The PDK used here is IHP SG13G2 with a modified .lib file: the timing, capacitance and power values were changed, while the .lef, .gds and wire RC files are unchanged. All results below are for the modified .lib, and differ from what the original PDK gives.

--- config.mk ---
export PLATFORM = ihp-sg13g2
export DESIGN_NAME = vga_timing
export DESIGN_NICKNAME = d
export VERILOG_FILES = /design/src/rtl/vga_timing.sv
export SDC_FILE = /design/constraint.sdc
export NUM_CORES = 1
export LEC_CHECK = 0
export BUFFER_PORTS_ARGS = -buffer_cell sg13g2_buf_2
export CORE_AREA = 20 20 98 101
export CTS_CLUSTER_DIAMETER = 30
export DETAILED_ROUTE_END_ITERATION = 12
export DIE_AREA = 0 0 118 121
export LIB_FILES = /design/modified/sg13g2_stdcell_typ_1p20V_25C.lib
export PLACE_DENSITY = 0.8
export SLEW_MARGIN = 20
export SYNTH_ARGS = -nofsm -noshare
export SYNTH_HDL_FRONTEND = slang
export SYNTH_SLANG_ARGS = --single-unit
export TNS_END_PERCENT = 50
--- constraint.sdc ---
create_clock -name clk -period 3.1 [get_ports clk]
set_clock_uncertainty 0.1 [all_clocks]
set_input_delay 0.31 -clock clk [delete_from_list [all_inputs] [get_ports clk]]
set_output_delay 0.31 -clock clk [all_outputs]
set_load 0.01 [all_outputs]
--- src/rtl/vga_timing.sv ---
// 640x480@60 VGA pixel-timing generator: pixel-rate divider, raster counters,
// and a registered, blank-masked colour/sync stage so colour and sync leave aligned.
module vga_timing #(
  parameter int unsigned CLK_DIV  = 2,
  parameter int unsigned H_ACTIVE = 640,
  parameter int unsigned H_FP     = 16,
  parameter int unsigned H_SYNC   = 96,
  parameter int unsigned H_BP     = 48,
  parameter int unsigned V_ACTIVE = 480,
  parameter int unsigned V_FP     = 10,
  parameter int unsigned V_SYNC   = 2,
  parameter int unsigned V_BP     = 33
) (
  input  logic        clk,
  input  logic        rst,
  input  logic [2:0]  rIn,
  input  logic [2:0]  gIn,
  input  logic [2:0]  bIn,
  output logic [10:0] x,
  output logic [10:0] y,
  output logic        pixTick,
  output logic        frameStart,
  output logic [2:0]  r,
  output logic [2:0]  g,
  output logic [2:0]  b,
  output logic        hs,
  output logic        vs
);

  localparam int unsigned H_TOTAL = H_ACTIVE + H_FP + H_SYNC + H_BP;
  localparam int unsigned V_TOTAL = V_ACTIVE + V_FP + V_SYNC + V_BP;
  localparam int unsigned DIV_W   = (CLK_DIV > 1) ? $clog2(CLK_DIV) : 1;

  localparam logic [DIV_W-1:0] DIV_LAST = DIV_W'(CLK_DIV - 1);

  localparam logic [10:0] H_LAST       = 11'(H_TOTAL - 1);
  localparam logic [10:0] V_LAST       = 11'(V_TOTAL - 1);
  localparam logic [10:0] H_ACT_END    = 11'(H_ACTIVE);
  localparam logic [10:0] V_ACT_END    = 11'(V_ACTIVE);
  localparam logic [10:0] H_SYNC_START = 11'(H_ACTIVE + H_FP);
  localparam logic [10:0] H_SYNC_END   = 11'(H_ACTIVE + H_FP + H_SYNC);
  localparam logic [10:0] V_SYNC_START = 11'(V_ACTIVE + V_FP);
  localparam logic [10:0] V_SYNC_END   = 11'(V_ACTIVE + V_FP + V_SYNC);

  logic [DIV_W-1:0] div;
  logic             lineEnd;
  logic             frameEnd;
  logic             active;
  logic             hsNext;
  logic             vsNext;

  // Pixel-rate enable; with CLK_DIV == 1 div stays 0 and pixTick is constantly high.
  assign pixTick = (div == DIV_LAST);

  always_ff @(posedge clk) begin
    if (rst || pixTick) begin
      div <= '0;
    end else begin
      div <= div + 1'b1;
    end
  end

  always_comb begin
    lineEnd  = (x == H_LAST);
    frameEnd = lineEnd && (y == V_LAST);
    active   = (x < H_ACT_END) && (y < V_ACT_END);
    hsNext   = !((x >= H_SYNC_START) && (x < H_SYNC_END));
    vsNext   = !((y >= V_SYNC_START) && (y < V_SYNC_END));
  end

  always_ff @(posedge clk) begin
    if (rst) begin
      x <= '0;
      y <= '0;
    end else if (pixTick) begin
      if (lineEnd) begin
        x <= '0;
        y <= frameEnd ? '0 : y + 1'b1;
      end else begin
        x <= x + 1'b1;
      end
    end
  end

  // Output stage samples the pre-advance coordinate, giving one pixel of latency.
  always_ff @(posedge clk) begin
    if (rst) begin
      r  <= '0;
      g  <= '0;
      b  <= '0;
      hs <= 1'b1;
      vs <= 1'b1;
    end else if (pixTick) begin
      r  <= active ? rIn : '0;
      g  <= active ? gIn : '0;
      b  <= active ? bIn : '0;
      hs <= hsNext;
      vs <= vsNext;
    end
  end

  always_ff @(posedge clk) begin
    if (rst) begin
      frameStart <= 1'b0;
    end else begin
      frameStart <= pixTick && frameEnd;
    end
  end

endmodule

--- ihp-sg13g2_excerpts/config.mk ---
# From ihp-sg13g2/config.mk (excerpt)
# A value set with ?= is a default, which the design's own settings replace.
export DONT_USE_CELLS += \
sg13g2_lgcp_1 \
sg13g2_sighold \
sg13g2_slgcp_1 \
sg13g2_dfrbp_2
export CORE_MARGIN ?= 17.5
export PLACE_DENSITY ?= 0.65
export MIN_ROUTING_LAYER    ?= Metal2
export MAX_ROUTING_LAYER    ?= Metal5
--- ihp-sg13g2_excerpts/tech.lef ---
# From ihp-sg13g2/lef/sg13g2_tech.lef (excerpt)
LAYER Metal1
  TYPE ROUTING ;
  DIRECTION HORIZONTAL ;
  PITCH 0.42 ;
  WIDTH 0.16 ;
END Metal1
LAYER Metal2
  TYPE ROUTING ;
  DIRECTION VERTICAL ;
  PITCH 0.48 ;
  WIDTH 0.20 ;
END Metal2
LAYER Metal3
  TYPE ROUTING ;
  DIRECTION HORIZONTAL ;
  PITCH 0.42 ;
  WIDTH 0.20 ;
END Metal3
LAYER Metal4
  TYPE ROUTING ;
  DIRECTION VERTICAL ;
  PITCH 0.48 ;
  WIDTH 0.20 ;
END Metal4
LAYER Metal5
  TYPE ROUTING ;
  DIRECTION HORIZONTAL ;
  PITCH 0.42 ;
  WIDTH 0.20 ;
END Metal5
# From ihp-sg13g2/lef/sg13g2_stdcell.lef (excerpt)
SITE CoreSite
  CLASS CORE ;
  SIZE 0.48 BY 3.78 ;
END CoreSite
--- ihp-sg13g2_excerpts/setRC.tcl ---
# From ihp-sg13g2/setRC.tcl (excerpt)
# kohm/um and pF/um, for estimates until the routed wires are extracted.
set_layer_rc -layer Metal2 -resistance 2.53519E-03 -capacitance 1.69121E-04
set_layer_rc -layer Metal3 -resistance 1.54329E-03 -capacitance 1.82832E-04
set_layer_rc -layer Metal4 -resistance 6.31424E-04 -capacitance 1.66454E-04
set_layer_rc -layer Metal5 -resistance 6.84051E-04 -capacitance 8.57431E-05
set_wire_rc -signal -resistance 2.07259E-03 -capacitance 1.73072E-04
set_wire_rc -clock -resistance 2.48603E-03 -capacitance 1.44812E-04
--- ihp-sg13g2_excerpts/modified/cells.lib ---
/* modified .lib (not the original values) */
/* Excerpt of the modified library that the flow read. Cells: for some kinds of gate, the type with
   the most total area after synthesis of run 1. It also covers part of the worst setup path after
   layout of run 1. Some of that path's arcs have their delay table, with only the index points near
   the path's slews and loads. Of an arc's conditions, only those that set its delay on the path are
   kept. The other tables are samples, cut to their first index points. Other cells, attributes and
   tables are omitted. */
/* /design/modified/sg13g2_stdcell_typ_1p20V_25C.lib (modified) */
library (sg13g2_stdcell_typ_1p20V_25C) {
  delay_model : table_lookup;
  capacitive_load_unit (1,pf);
  leakage_power_unit : "1pW";
  time_unit : "1ns";
  voltage_unit : "1V";
  nom_voltage : 1.2;
  power_lut_template (POWER_7x7ds1) {
    variable_1 : input_transition_time;
    variable_2 : total_output_net_capacitance;
  }
  lu_table_template (TIMING_DELAY_7x7ds1) {
    variable_1 : input_net_transition;
    variable_2 : total_output_net_capacitance;
  }
  power_lut_template (passive_POWER_7x1ds1) {
    variable_1 : input_transition_time;
  }
  cell (sg13g2_a22oi_1) {
    area : 10.8486;
    cell_leakage_power : 177.747;
    pin (Y) {
      direction : "output";
      function : "!((A1*A2)+(B1*B2))";
      timing () {
        related_pin : "A1";
        timing_sense : negative_unate;
        timing_type : combinational;
        cell_rise (TIMING_DELAY_7x7ds1) {
          index_1 ("0.0186, 0.0966, 0.174");
          index_2 ("0.001, 0.0234");
          values ( \
            "0.037312, 0.128029", \
            "0.0565993, 0.151011", \
            "0.0680688, 0.17014" \
          );
        }
      }
    }
    pin (A1) {
      direction : "input";
      capacitance : 0.002576;
    }
    pin (A2) {
      direction : "input";
      capacitance : 0.00256942;
    }
    pin (B1) {
      direction : "input";
      capacitance : 0.00252143;
    }
    pin (B2) {
      direction : "input";
      capacitance : 0.00250277;
    }
  }
  cell (sg13g2_and4_1) {
    area : 14.5152;
    cell_leakage_power : 273.436;
    pin (X) {
      direction : "output";
      function : "(A*B*C*D)";
      timing () {
        related_pin : "A";
        timing_sense : positive_unate;
        timing_type : combinational;
        cell_rise (TIMING_DELAY_7x7ds1) {
          index_1 ("0.0186, 0.0966, 0.174");
          index_2 ("0.001, 0.0234, 0.039");
          values ( \
            "0.131988, 0.228114, 0.280973", \
            "0.166878, 0.263799, 0.316564", \
            "0.195373, 0.293358, 0.346475" \
          );
        }
      }
    }
    pin (A) {
      direction : "input";
      capacitance : 0.00239347;
    }
    pin (B) {
      direction : "input";
      capacitance : 0.00252075;
    }
    pin (C) {
      direction : "input";
      capacitance : 0.0025161;
    }
    pin (D) {
      direction : "input";
      capacitance : 0.00252414;
    }
  }
  cell (sg13g2_buf_1) {
    area : 7.2576;
    pin (X) {
      direction : "output";
      function : "A";
      timing () {
        related_pin : "A";
        timing_sense : positive_unate;
        timing_type : combinational;
        cell_fall (TIMING_DELAY_7x7ds1) {
          index_1 ("0.0186, 0.0966");
          index_2 ("0.001, 0.0234, 0.039");
          values ( \
            "0.0595491, 0.121917, 0.161335", \
            "0.0965939, 0.160614, 0.200106" \
          );
        }
      }
    }
    pin (A) {
      direction : "input";
      capacitance : 0.00162964;
    }
  }
  cell (sg13g2_buf_4) {
    area : 14.5152;
    cell_leakage_power : 512.778;
    pin (X) {
      direction : "output";
      function : "A";
    }
    pin (A) {
      direction : "input";
      capacitance : 0.00266555;
    }
  }
  cell (sg13g2_dfrbpq_1) {
    area : 48.9888;
    cell_leakage_power : 704.512;
    pin (Q) {
      direction : "output";
      function : "IQ";
      timing () {
        related_pin : "CLK";
        timing_sense : non_unate;
        timing_type : rising_edge;
        cell_rise (TIMING_DELAY_7x7ds1) {
          index_1 ("0.0186, 0.0966");
          index_2 ("0.001, 0.0234, 0.039");
          values ( \
            "0.131302, 0.186107, 0.222492", \
            "0.162862, 0.21815, 0.254633" \
          );
        }
      }
    }
    pin (CLK) {
      direction : "input";
      capacitance : 0.00216035;
      internal_power () {
        rise_power (passive_POWER_7x1ds1) {
          index_1 ("0.0186, 0.0966");
          values ( \
            "0.0128143, 0.0123662" \
          );
        }
      }
    }
    pin (D) {
      direction : "input";
      capacitance : 0.0011073;
    }
    pin (RESET_B) {
      direction : "input";
      capacitance : 0.00396759;
    }
    ff (IQ,IQN) {
      clear : "RESET_B'";
      clocked_on : "CLK";
      next_state : "D";
    }
  }
  cell (sg13g2_inv_1) {
    area : 5.4432;
    cell_leakage_power : 54.8128;
    pin (Y) {
      direction : "output";
      function : "!(A)";
      timing () {
        related_pin : "A";
        timing_sense : negative_unate;
        timing_type : combinational;
        cell_rise (TIMING_DELAY_7x7ds1) {
          index_1 ("0.0186, 0.0966");
          index_2 ("0.001, 0.0234");
          values ( \
            "0.0143953, 0.0594278", \
            "0.0278834, 0.0891653" \
          );
        }
      }
    }
    pin (A) {
      direction : "input";
      capacitance : 0.00249468;
    }
  }
  cell (sg13g2_nand2_1) {
    area : 7.2576;
    cell_leakage_power : 103.182;
    pin (Y) {
      direction : "output";
      function : "!(A*B)";
    }
    pin (A) {
      direction : "input";
      capacitance : 0.00222217;
    }
    pin (B) {
      direction : "input";
      capacitance : 0.00229315;
    }
  }
  cell (sg13g2_nand2b_1) {
    area : 9.072;
    pin (Y) {
      direction : "output";
      function : "!(!A_N*B)";
      timing () {
        related_pin : "B";
        timing_sense : negative_unate;
        timing_type : combinational;
        cell_fall (TIMING_DELAY_7x7ds1) {
          index_1 ("0.0186, 0.0966");
          index_2 ("0.001, 0.0234");
          values ( \
            "0.0340699, 0.119255", \
            "0.0550522, 0.151169" \
          );
        }
      }
    }
    pin (A_N) {
      direction : "input";
      capacitance : 0.00172648;
    }
    pin (B) {
      direction : "input";
      capacitance : 0.00232953;
    }
  }
  cell (sg13g2_nor2_1) {
    area : 7.2576;
    cell_leakage_power : 90.3866;
    pin (Y) {
      direction : "output";
      function : "!(A+B)";
      timing () {
        related_pin : "B";
        timing_sense : negative_unate;
        timing_type : combinational;
        cell_fall (TIMING_DELAY_7x7ds1) {
          index_1 ("0.0186, 0.0966");
          index_2 ("0.001, 0.0234, 0.039");
          values ( \
            "0.0234744, 0.0789024, 0.115786", \
            "0.0462203, 0.128166, 0.168194" \
          );
        }
      }
      internal_power () {
        related_pin : "B";
        rise_power (POWER_7x7ds1) {
          index_1 ("0.0186, 0.0966");
          index_2 ("0.001, 0.0234, 0.039");
          values ( \
            "0.00227585, 0.00270153, 0.00270408", \
            "0.00219086, 0.00244346, 0.00247965" \
          );
        }
      }
    }
    pin (A) {
      direction : "input";
      capacitance : 0.00310149;
    }
    pin (B) {
      direction : "input";
      capacitance : 0.00297744;
    }
  }
  cell (sg13g2_nor4_1) {
    area : 10.8864;
    pin (Y) {
      direction : "output";
      function : "!(A+B+C+D)";
      timing () {
        related_pin : "A";
        timing_sense : negative_unate;
        timing_type : combinational;
        cell_rise (TIMING_DELAY_7x7ds1) {
          index_1 ("0.0966, 0.174, 0.3294");
          index_2 ("0.001, 0.0234, 0.039");
          values ( \
            "0.151042, 0.43728, 0.63398", \
            "0.169073, 0.457941, 0.65503", \
            "0.193691, 0.494509, 0.692227" \
          );
        }
      }
    }
    pin (A) {
      direction : "input";
      capacitance : 0.00304648;
    }
    pin (B) {
      direction : "input";
      capacitance : 0.00306306;
    }
    pin (C) {
      direction : "input";
      capacitance : 0.00303178;
    }
    pin (D) {
      direction : "input";
      capacitance : 0.00288924;
    }
  }
  cell (sg13g2_o21ai_1) {
    area : 9.072;
    cell_leakage_power : 179.829;
    pin (Y) {
      direction : "output";
      function : "!((A1+A2)*B1)";
      timing () {
        related_pin : "A1";
        timing_sense : negative_unate;
        timing_type : combinational;
        cell_rise (TIMING_DELAY_7x7ds1) {
          index_1 ("0.0186, 0.0966");
          index_2 ("0.001, 0.0234");
          values ( \
            "0.0675099, 0.225863", \
            "0.0963018, 0.258592" \
          );
        }
      }
    }
    pin (A1) {
      direction : "input";
      capacitance : 0.00276467;
    }
    pin (A2) {
      direction : "input";
      capacitance : 0.00273929;
    }
    pin (B1) {
      direction : "input";
      capacitance : 0.0026319;
    }
  }
  cell (sg13g2_or4_1) {
    area : 14.5152;
    cell_leakage_power : 111.698;
    pin (X) {
      direction : "output";
      function : "(A+B+C+D)";
      timing () {
        related_pin : "C";
        timing_sense : positive_unate;
        timing_type : combinational;
        cell_fall (TIMING_DELAY_7x7ds1) {
          index_1 ("0.0186, 0.0966");
          index_2 ("0.0234, 0.039");
          values ( \
            "0.202302, 0.235738", \
            "0.223314, 0.256614" \
          );
        }
      }
    }
    pin (A) {
      direction : "input";
      capacitance : 0.00212204;
    }
    pin (B) {
      direction : "input";
      capacitance : 0.00204766;
    }
    pin (C) {
      direction : "input";
      capacitance : 0.0020208;
    }
    pin (D) {
      direction : "input";
      capacitance : 0.00195348;
    }
  }
  cell (sg13g2_tiehi) {
    area : 7.2576;
    cell_leakage_power : 90.5831;
    pin (L_HI) {
      direction : "output";
      function : "1";
    }
  }
  cell (sg13g2_xnor2_1) {
    area : 14.5152;
    cell_leakage_power : 327.209;
    pin (Y) {
      direction : "output";
      function : "!(A^B)";
      timing () {
        related_pin : "B";
        timing_sense : positive_unate;
        timing_type : combinational;
        when : "A";
        cell_rise (TIMING_DELAY_7x7ds1) {
          index_1 ("0.174, 0.3294, 0.6408");
          index_2 ("0.001, 0.0234");
          values ( \
            "0.121679, 0.190904", \
            "0.151833, 0.223555", \
            "0.193827, 0.272249" \
          );
        }
      }
      internal_power () {
        related_pin : "B";
        rise_power (POWER_7x7ds1) {
          index_1 ("0.0186, 0.0966");
          index_2 ("0.001, 0.0234");
          values ( \
            "0.00843194, 0.0083969", \
            "0.00807452, 0.00824163" \
          );
        }
      }
    }
    pin (A) {
      direction : "input";
      capacitance : 0.00455365;
    }
    pin (B) {
      direction : "input";
      capacitance : 0.00412153;
    }
  }
}
The following results are with the modified .lib, not the original.
==> Yosys cells after proc, flatten, opt, wreduce, memory -nomap -nowiden <==
Index checks and enable logic that the tools add are counted.
{ "totals": {"ram_bits": 0, "wordCells": 34, "mem_count": 0, "latch_bits": 0, "mem_bits_ro": 0, "regBits": 35} }
{ "op_classes": {"n_div": 0, "n_eq_ne": 2, "order_cmp": 6, "muxes": 5, "multipliers": 0, "n_reduce_logical": 9, "n_shift": 0, "add_sub_neg": 3, "n_bitwise": 0} }
{ "op_table": {"columns": ["op", "n"], "rows": [
  ["11-bit by 1-bit adder with 11-bit output, second input constant", 2],
  ["11-bit by 10-bit == test with 1-bit output, second input constant", 2],
  ["11-bit by 10-bit < comparator with 1-bit output, second input constant", 2],
  ["11-bit by 9-bit < comparator with 1-bit output, second input constant", 2],
  ["11-bit 2-to-1 mux", 2],
  ["11-bit by 10-bit >= comparator with 1-bit output, second input constant", 1],
  ["11-bit by 9-bit >= comparator with 1-bit output, second input constant", 1],
  ["3-bit 2-to-1 mux", 3],
  ["1-bit logical AND", 5],
  ["1-bit zero test", 2],
  ["2-bit AND reduction", 1],
  ["1-bit adder, second input constant", 1],
  ["1-bit logical OR", 1]
]} }

==> Longest topological paths before layout <==
Gate-level depths: netlist of run 1.
{ "logic_depth": {"word_depth": 3, "depth_mapped": 8, "ltp_nobuf": 5} }

==> Worst setup path after synthesis of run 1 <==
Ideal clock, no wire load.
{ "synth_path": {"kind": "register to register", "start": "register x[8]", "end": "register y[6]", "path_stages_with_launch": 9, "setup_time_ns": 0.105, "synth_period_minus_slack_ns": 1.102, "setup_slack_ns": 1.998, "path_buffers": 3, "arrival_ns": 0.898, "cell_sequence": "dfrbpq_1 -> buf_8 -> nand2b_1 -> or4_1 -> buf_2 -> buf_8 -> nor4_2 -> xnor2_1 -> nor2_1"} }
{ "synth_via": {"elab_chain_len": 3, "elab_cells_between_ends": 4, "classes_between": "1 x eq/ne; 1 x mux; 2 x reduce/logical"} }
{ "synth_lines": {"columns": ["item", "line_no", "source"], "rows": [
  ["start: declaration", "19", "output logic [10:0] x,"],
  ["start signal: assignment", "80", "x <= x + 1'b1;"],
  ["11-bit by 10-bit == test with 1-bit output (*)", "64", "lineEnd = (x == H_LAST);"],
  ["1-bit logical AND", "65", "frameEnd = lineEnd && (y == V_LAST);"],
  ["11-bit 2-to-1 mux", "78", "y <= frameEnd ? '0 : y + 1'b1;"],
  ["end signal: assignment", "78", null],
  ["end: declaration", "20", "output logic [10:0] y,"]
]} }
Every way passes the cells marked *; elsewhere a longest branch is shown, timed or not.
A chain may end at the register's enable or synchronous reset.

==> Worst setup path after layout of run 1 <==
{ "layout_path": {"start": "register x[9]", "end": "register y[7]"} }
The elaborated chain is that of the path after synthesis.

==> Cells and area after synthesis of run 1, for the excerpt's cell types <==
{ "synth_cells_by_type": {"columns": ["cell_type", "n", "total_area_um2"], "rows": [
  ["dfrbpq_1", 35, 1714.6],
  ["nor2_1", 24, 174.2],
  ["xnor2_1", 12, 174.2],
  ["a22oi_1", 12, 130.2],
  ["inv_1", 19, 103.4],
  ["nand2_1", 13, 94.3],
  ["nor4_1", 7, 76.2],
  ["buf_4", 4, 58.1],
  ["buf_1", 5, 36.3],
  ["nand2b_1", 4, 36.3],
  ["and4_1", 2, 29.0],
  ["o21ai_1", 3, 27.2],
  ["or4_1", 1, 14.5],
  ["tiehi", 1, 7.3],
  ["types not in the excerpt (13)", 47, 511.7],
  ["total", 189, 3187.4]
]} }

==> Slew, load and delay along the final worst setup path of run 1 <==
Extracted parasitics: loads include the wires, and delays are computed at the effective capacitance, not at the whole load.
{ "layout_path_start": {"kind": "register to register", "launch_clk_at_ns": 0.2356} }
{ "layout_arcs": {"columns": ["cell_type", "arc", "edge_in_out", "wire_delay_in_ns", "in_slew_ns", "fanout", "output_load_pF", "cell_delay_ns"], "rows": [
  ["dfrbpq_1", "CLK -> Q", "rise -> rise", 0.0000, 0.0444, 6, 0.0253, 0.2009],
  ["nand2b_1", "B -> Y", "rise -> fall", 0.0004, 0.0912, 2, 0.0105, 0.0939],
  ["or4_1", "C -> X", "fall -> fall", 0.0001, 0.0697, 7, 0.0280, 0.2255],
  ["buf_1", "A -> X", "fall -> fall", 0.0006, 0.0938, 7, 0.0380, 0.1956],
  ["nor4_1", "A -> Y", "fall -> rise", 0.0010, 0.1392, 1, 0.0059, 0.2242],
  ["xnor2_1", "B -> Y", "rise -> rise", 0.0001, 0.1868, 1, 0.0038, 0.1329],
  ["nor2_1", "B -> Y", "rise -> fall", 0.0000, 0.0880, 1, 0.0025, 0.0488]
]} }
{ "layout_capture": {"arrival_ns": 1.3597, "required_ns": 3.1306, "setup_slack_ns": 1.7709} }

The following results are with the modified .lib, not the original.
==> results of run 1 <==
## power by group through the flow
| stage | registers [mW] | clock network, mW | logic (mW) |
|---|---|---|---|
| after floorplan | 0.736 | 0 | 0.0198 |
| after global placement | 0.735 | 0 | 0.0392 |
| after detailed placement | 0.735 | 0 | 0.0401 |
| after CTS | 0.726 | 0.210 | 0.0403 |
| after global routing | 0.727 | 0.229 | 0.0461 |
| final | 0.727 | 0.202 | 0.0404 |
## metal layers
layer / track usage, % / up-vias
Metal1: - / 807
Metal2: 17.7 / 623
Metal3: 9.01 / 26
Metal4: 0 / 0
Metal5: 0 / -
## cells in the final DEF (no fill, tap or decap)
master	netlist	final
buf_1	5	9
and3_2	1	1
or2_1	1	1
nor2_1	24	24
and2_1	2	2
nand3b_1	1	1
xor2_1	3	3
nor4_1	7	7
or4_1	1	1
nand3_1	9	9
nand2b_1	4	4
inv_1	19	24
dfrbpq_1	35	35
a22oi_1	12	12
nand2_1	13	13
o21ai_1	3	3
a21oi_1	9	9
xnor2_1	12	12
buf_2	1	45
nand4_1	7	7
buf_4	4	9
nor3_1	9	9
and4_1	2	2
nor4_2	1	1
nor3_2	1	1
tiehi	1	35
## final cells by class
class | count | area (µm²)
tie cells | 35 | 254
multi-input cells | 122 | 1210
clock inverters | 5 | 27.2
inverters | 19 | 103
clock buffers | 9 | 131
flip-flops and latches | 35 | 1710
fillers | 307 | 1960
repair buffers | 54 | 474
## kinds of logic after synthesis
logic type                after synthesis  synth area share (%)
xor gates and xnor gates               15                  6.83
and+or+nand+nor                        83                  23.7
buffers and inverters                  31                  7.97
AOI/OAI and AO/OA                      24                  7.50
DFF                                    35                  53.8
other                                   1                 0.228
## path summary, 6_finish.rpt
check	depth (start not counted)	start	endpoint	slack, ps
setup / recovery	6	x[9]	y[7]	1770
hold / removal	3	bIn[2]	b[2]	120
setup reg to reg	6	x[9]	y[7]	1770
hold reg to reg	2	hs	hs	130
## worst max-delay path, stage by stage (launching register included)
cell and delay (ps):
dfrbpq_1 200, nand2b_1 90, or4_1 230, buf_1 200
nor4_1 220, xnor2_1 130, nor2_1 50
## state kept, by name, indices dropped and copies added, names as in the netlist
register,cells
pixTick,1
x,11
b,3
r,3
frameStart,1
vs,1
g,3
hs,1
y,11
## stage by stage
stage,hold slack (ps),utilization [%]
2_1_floorplan,129,-
3_3_place_gp,117,63.9
3_5_place_dp,120,63.9
4_1_cts,107,66.6
5_1_grt,97.8,66.6
6_report,121,66.6
==> metrics, run 1 <==
status finished clean; Finished Layout Cells 279; total die area roughly 14,000 µm²; Clk network pwr share 20.8%; IO Count 46; crit share post-route a little over two fifths; RSZ-0062 raised after global routing no; WP data required 3130 ps; Layout area overhead 22.8%; # placed instances 265; Num CTS Buffers 9; Startpoint Class flop; top routing layer used Metal4; sequential share of the synthesized area a little over half; Post-CTS Setup Inserts 0; Die W roughly 120 µm; worst slack, placed between 1500 and 2000 ps; Yosys top cell area share 53.8%; CP arrival around 1400 ps; WL Metal4 ~170 µm; # H-tree levels 3; Via density between 5 and 6; pins over their fanout limit 0; Yosys Warn Count 1; PD cells around 250 nW/µm²; post-layout minimum cycle time 1330 ps; Max-Cap Viols 0; number of global-route vias before repair 1,493; CP Max Fanout 7; first-pass GRT wire length around 10 mm; Slew Limit Fails 0; Syn Inst Count 189; syn_area_per_cell about 17 µm²; Sw Ratio between 10% and 20%; ANT cells 0; worst relative slew slack about nine tenths; final hold vios 0; Peak Freq roughly 750 MHz; Metal3 wire length about 2.4 mm; Switch Pwr ~0.12 mW; wire length per cell about 22 µm; Leakage between 200 and 250 nW; Routability Congestion between 0.5 and 0.6; count leader, synth dfrbpq_1; drt total wl approximately 6 mm; Initial Utilization 54.2%; HPWL Detailed a little under 5 mm; initial antenna violation count 0; clk slew on worst S/H paths approximately 40 ps; global route overflow 0; drt initial violations 81; Tap Count 0; Worst Max-Slew Pin Slew approximately 250 ps; setup tns final 0 ps; synthesized area ~3200 µm²; dpl cell area roughly 3800 µm²; DRT Pass-1 Iters 4; HP Class input pin to flop; CP endpoint kind flop; CTS tree built; clk sinks 35; critical path type flop to flop; post-route cell area between 3000 and 4000 µm²; NumNets Final between 200 and 300; WL Metal2 about 3.5 mm; PostCTS Resize Cnt 0; worst vdd ir between 0.002 and 0.003 V; DRT antenna net count 0; #FFs+latches synth 35; # hold bufs at CTS 0; setup ws final roughly 1800 ps; share of cells above drive strength 1 around a fifth; Power Total 0.969 mW; core area slightly below 6000 µm²; post-synth top area cell dfrbpq_1; Rows 20; internal power 0.852 mW; endpoints failing setup 0; Skew-Pair Late Insertion Delay between 200 and 250 ps; drt drc 0; Seq pwr share roughly three quarters; Die Height approximately 120 µm; Bufs on Longest Clock Path 2; top_reg_cell synth dfrbpq_1; total number of vias between 1,000 and 1,500; largest net degree at the start of global routing 9; IO Port Bufs 45; combinational share of power ~4.2%; commonest cells in the netlist 35 x dfrbpq_1, 24 x nor2_1, 19 x inv_1, 13 x nand2_1; root buf cell buf_4; Total GRT Usage between 6 and 7%; post-synth cell types 27; synth top area cells dfrbpq_1 54%, nor2_1 5.5%, xnor2_1 5.5%, a22oi_1 4.1%, inv_1 3.2%
Power figures use the tool's default switching activity.
==> run 2, diff against run 1 <==
==> constraint.sdc (replaced) <==
create_clock -name clk -period 1.36 [get_ports clk]
set_clock_uncertainty 0.1 [all_clocks]
set_input_delay 0.136 -clock clk [delete_from_list [all_inputs] [get_ports clk]]
set_output_delay 0.136 -clock clk [all_outputs]
set_load 0.01 [all_outputs]
The following results are with the modified .lib, not the original.
==> run 2 against run 1 <==
Sequential share of layout area is 2.0 points lower. Total power rose by 130%. Design area grew 4.8%. Combinational power grew to 2.7 times the previous value. Register-to-register slack worse by 1600 ps. Largest power group unchanged.
==> metrics, run 2 (same netlist as run 1, synthesis figures left out) <==
CTS tree built; Max-Cap Viols 0 (unchanged); fillcell total 300 (-2.3%); CP arrival 1280 ps (-80 ps); ANT cells 0 (unchanged); worst vdd ir 0.00392 V (+37%); initial antenna violation count 0 (unchanged); commonest non-fill, non-tap cell in the layout buf_2; Tap Count 0 (unchanged); core area 5880 µm² (unchanged); Skew-Pair Late Insertion Delay 240 ps (about the same); status finished clean; DRT Pass-1 Iters 4 (unchanged); R2R setup slack 130 ps (-1640 ps); worst relative slew slack 90.0% (-0.20 points); FF-to-FF End y[8]; HP Class flop to flop; root buf cell buf_4; endpoints failing setup 0 (unchanged); post-layout minimum cycle time about 1200 ps; clk sinks 35 (unchanged); Hold Startpoint hs; CP endpoint kind flop; hold depth 2 (-1); drt drc 0 (unchanged); IO Count 46 (unchanged); Initial Utilization 54.2% (unchanged); setup ws final 119 ps (-1650 ps); area of the multi-input gates 1210 µm² (unchanged); Worst Max-Slew Pin Slew 251 ps (+4.97 ps); total number of vias 1,572 (+8.0%); Bufs on Longest Clock Path 2 (unchanged); drt total wl 6.33 mm (+3.0%); # placed instances 267 (+0.75%); PD cells 544 nW/µm² (+120%); storage element area 1710 µm² (unchanged); clk slew on worst S/H paths 50 ps (about the same); GR Util Metal3 8.88% (-0.13 points); DRT antenna net count 0 (unchanged); first-pass GRT wire length 9.78 mm (+0.29%); Via density 5.38 (+3.2%); CP Max Fanout 8 (+1); largest net degree at the start of global routing 9 (unchanged); Metal4 Track Usage GR 0.241% (+0.24 points); # H-tree levels 3 (unchanged); critical path type input pin to flop; PostCTS Resize Cnt 0 (unchanged); Finished Layout Cells 292 (+4.7%); Die W 118 µm (unchanged); final hold vios 0 (unchanged); worst r2r src y[2]; Startpoint Class input pin; Total GRT Usage 6.42% (+0.058 points); Die Height 121 µm (unchanged); hold path endpoint hs; Layout area overhead 28.7%; total die area 14,300 µm² (unchanged); Leakage 190 nW (-7.9%); global route overflow 0 (unchanged); worst slack, placed 144 ps (-1620 ps); Slew Limit Fails 0 (unchanged); Routability Congestion 0.504 (-2.7%); WP data required 1400 ps (-1730 ps); biggest regs x x11, y x11; FF-to-FF path depth 5 (-1); drt initial violations 131 (+62%); Peak Freq 806 MHz; IO Port Bufs 45 (unchanged); NumNets Final 300 (+4.5%); most frequent cells in the layout 46 x buf_2, 35 x dfrbpq_1, 35 x tiehi, 24 x nor2_1, 24 x inv_1; HPWL Detailed 4.87 mm (+0.20%); GR Util Metal2 17.9% (+0.21 points); GR peak layer Metal2; crit share post-route between 90 and 100%; wire length per cell 21.7 µm (-1.6%); share of cells above drive strength 1 19.9% (-0.57 points); RSZ-0062 raised after global routing no; Rows 20 (unchanged); pins over their fanout limit 0 (unchanged); Num CTS Buffers 9 (unchanged); final core occ 69.8% (+3.2 points); number of global-route vias before repair 1,552 (+4.0%); setup tns final 0 ps (unchanged)
==> run 2: cell types whose count changed in the layout (fill, tap and decap cells not counted), sizes merged <==
cell / delta
buf: +3
dlygate4sd3: +10
==> run 2: final cells by class <==
type | instances | share of cell area [%]
Clock inverter | 5 | 0.663
Timing Repair Buffer | 67 | 16.1
Tie cell | 35 | 6.19
Clock buffer | 9 | 3.18
Inverter | 19 | 2.52
Sequential cell | 35 | 41.8
Multi-Input combinational cell | 122 | 29.5
==> run 2: timing repair <==
item,CTS,global route
endpoints found under the hold margin,11,0
endpoints found under the setup margin,0,1
setup buffers,0,1
hold buffers,10,0
==> run 2: worst max-delay path by stage <==
stage	startpoint	endpoint	slack [ps]
6_report	rst	b[0]	120
5_1_grt	y[2]	y[8]	50
4_1_cts	rst	b[0]	110
3_5_place_dp	y[2]	y[10]	140
3_3_place_gp	y[1]	y[7]	140
2_1_floorplan	x[8]	y[6]	260
==> run 2: critical path, stage by stage <==
cell and delay, ps:
dlygate4sd3_1 400, buf_2 120, inv_1 50, nand4_1 110, nor3_2 230, buf_1 160
a22oi_1 40, inv_1 30
==> run 2: per-stage QoR <==
step,area [µm²],hold WS [ps],power (mW)
after floorplan,3430,111,1.72
after global placement,3770,118,1.76
after detailed placement,3770,119,1.77
after CTS,4090,130,2.24
after global routing,4100,153,2.30
final,4100,127,2.23
==> run 2: power breakdown <==
group	switching (mW)	total, mW	internal (mW)
Combinational	0.0528	0.110	0.0570
Clock	0.207	0.467	0.260
Sequential	0.0155	1.66	1.64
Total	0.275	2.23	1.96
==> run 2: metal layers <==
layer,up-vias,wire length (µm)
Metal1,832,-
Metal2,683,3440
Metal3,54,2570
Metal4,3,302
Metal5,-,23
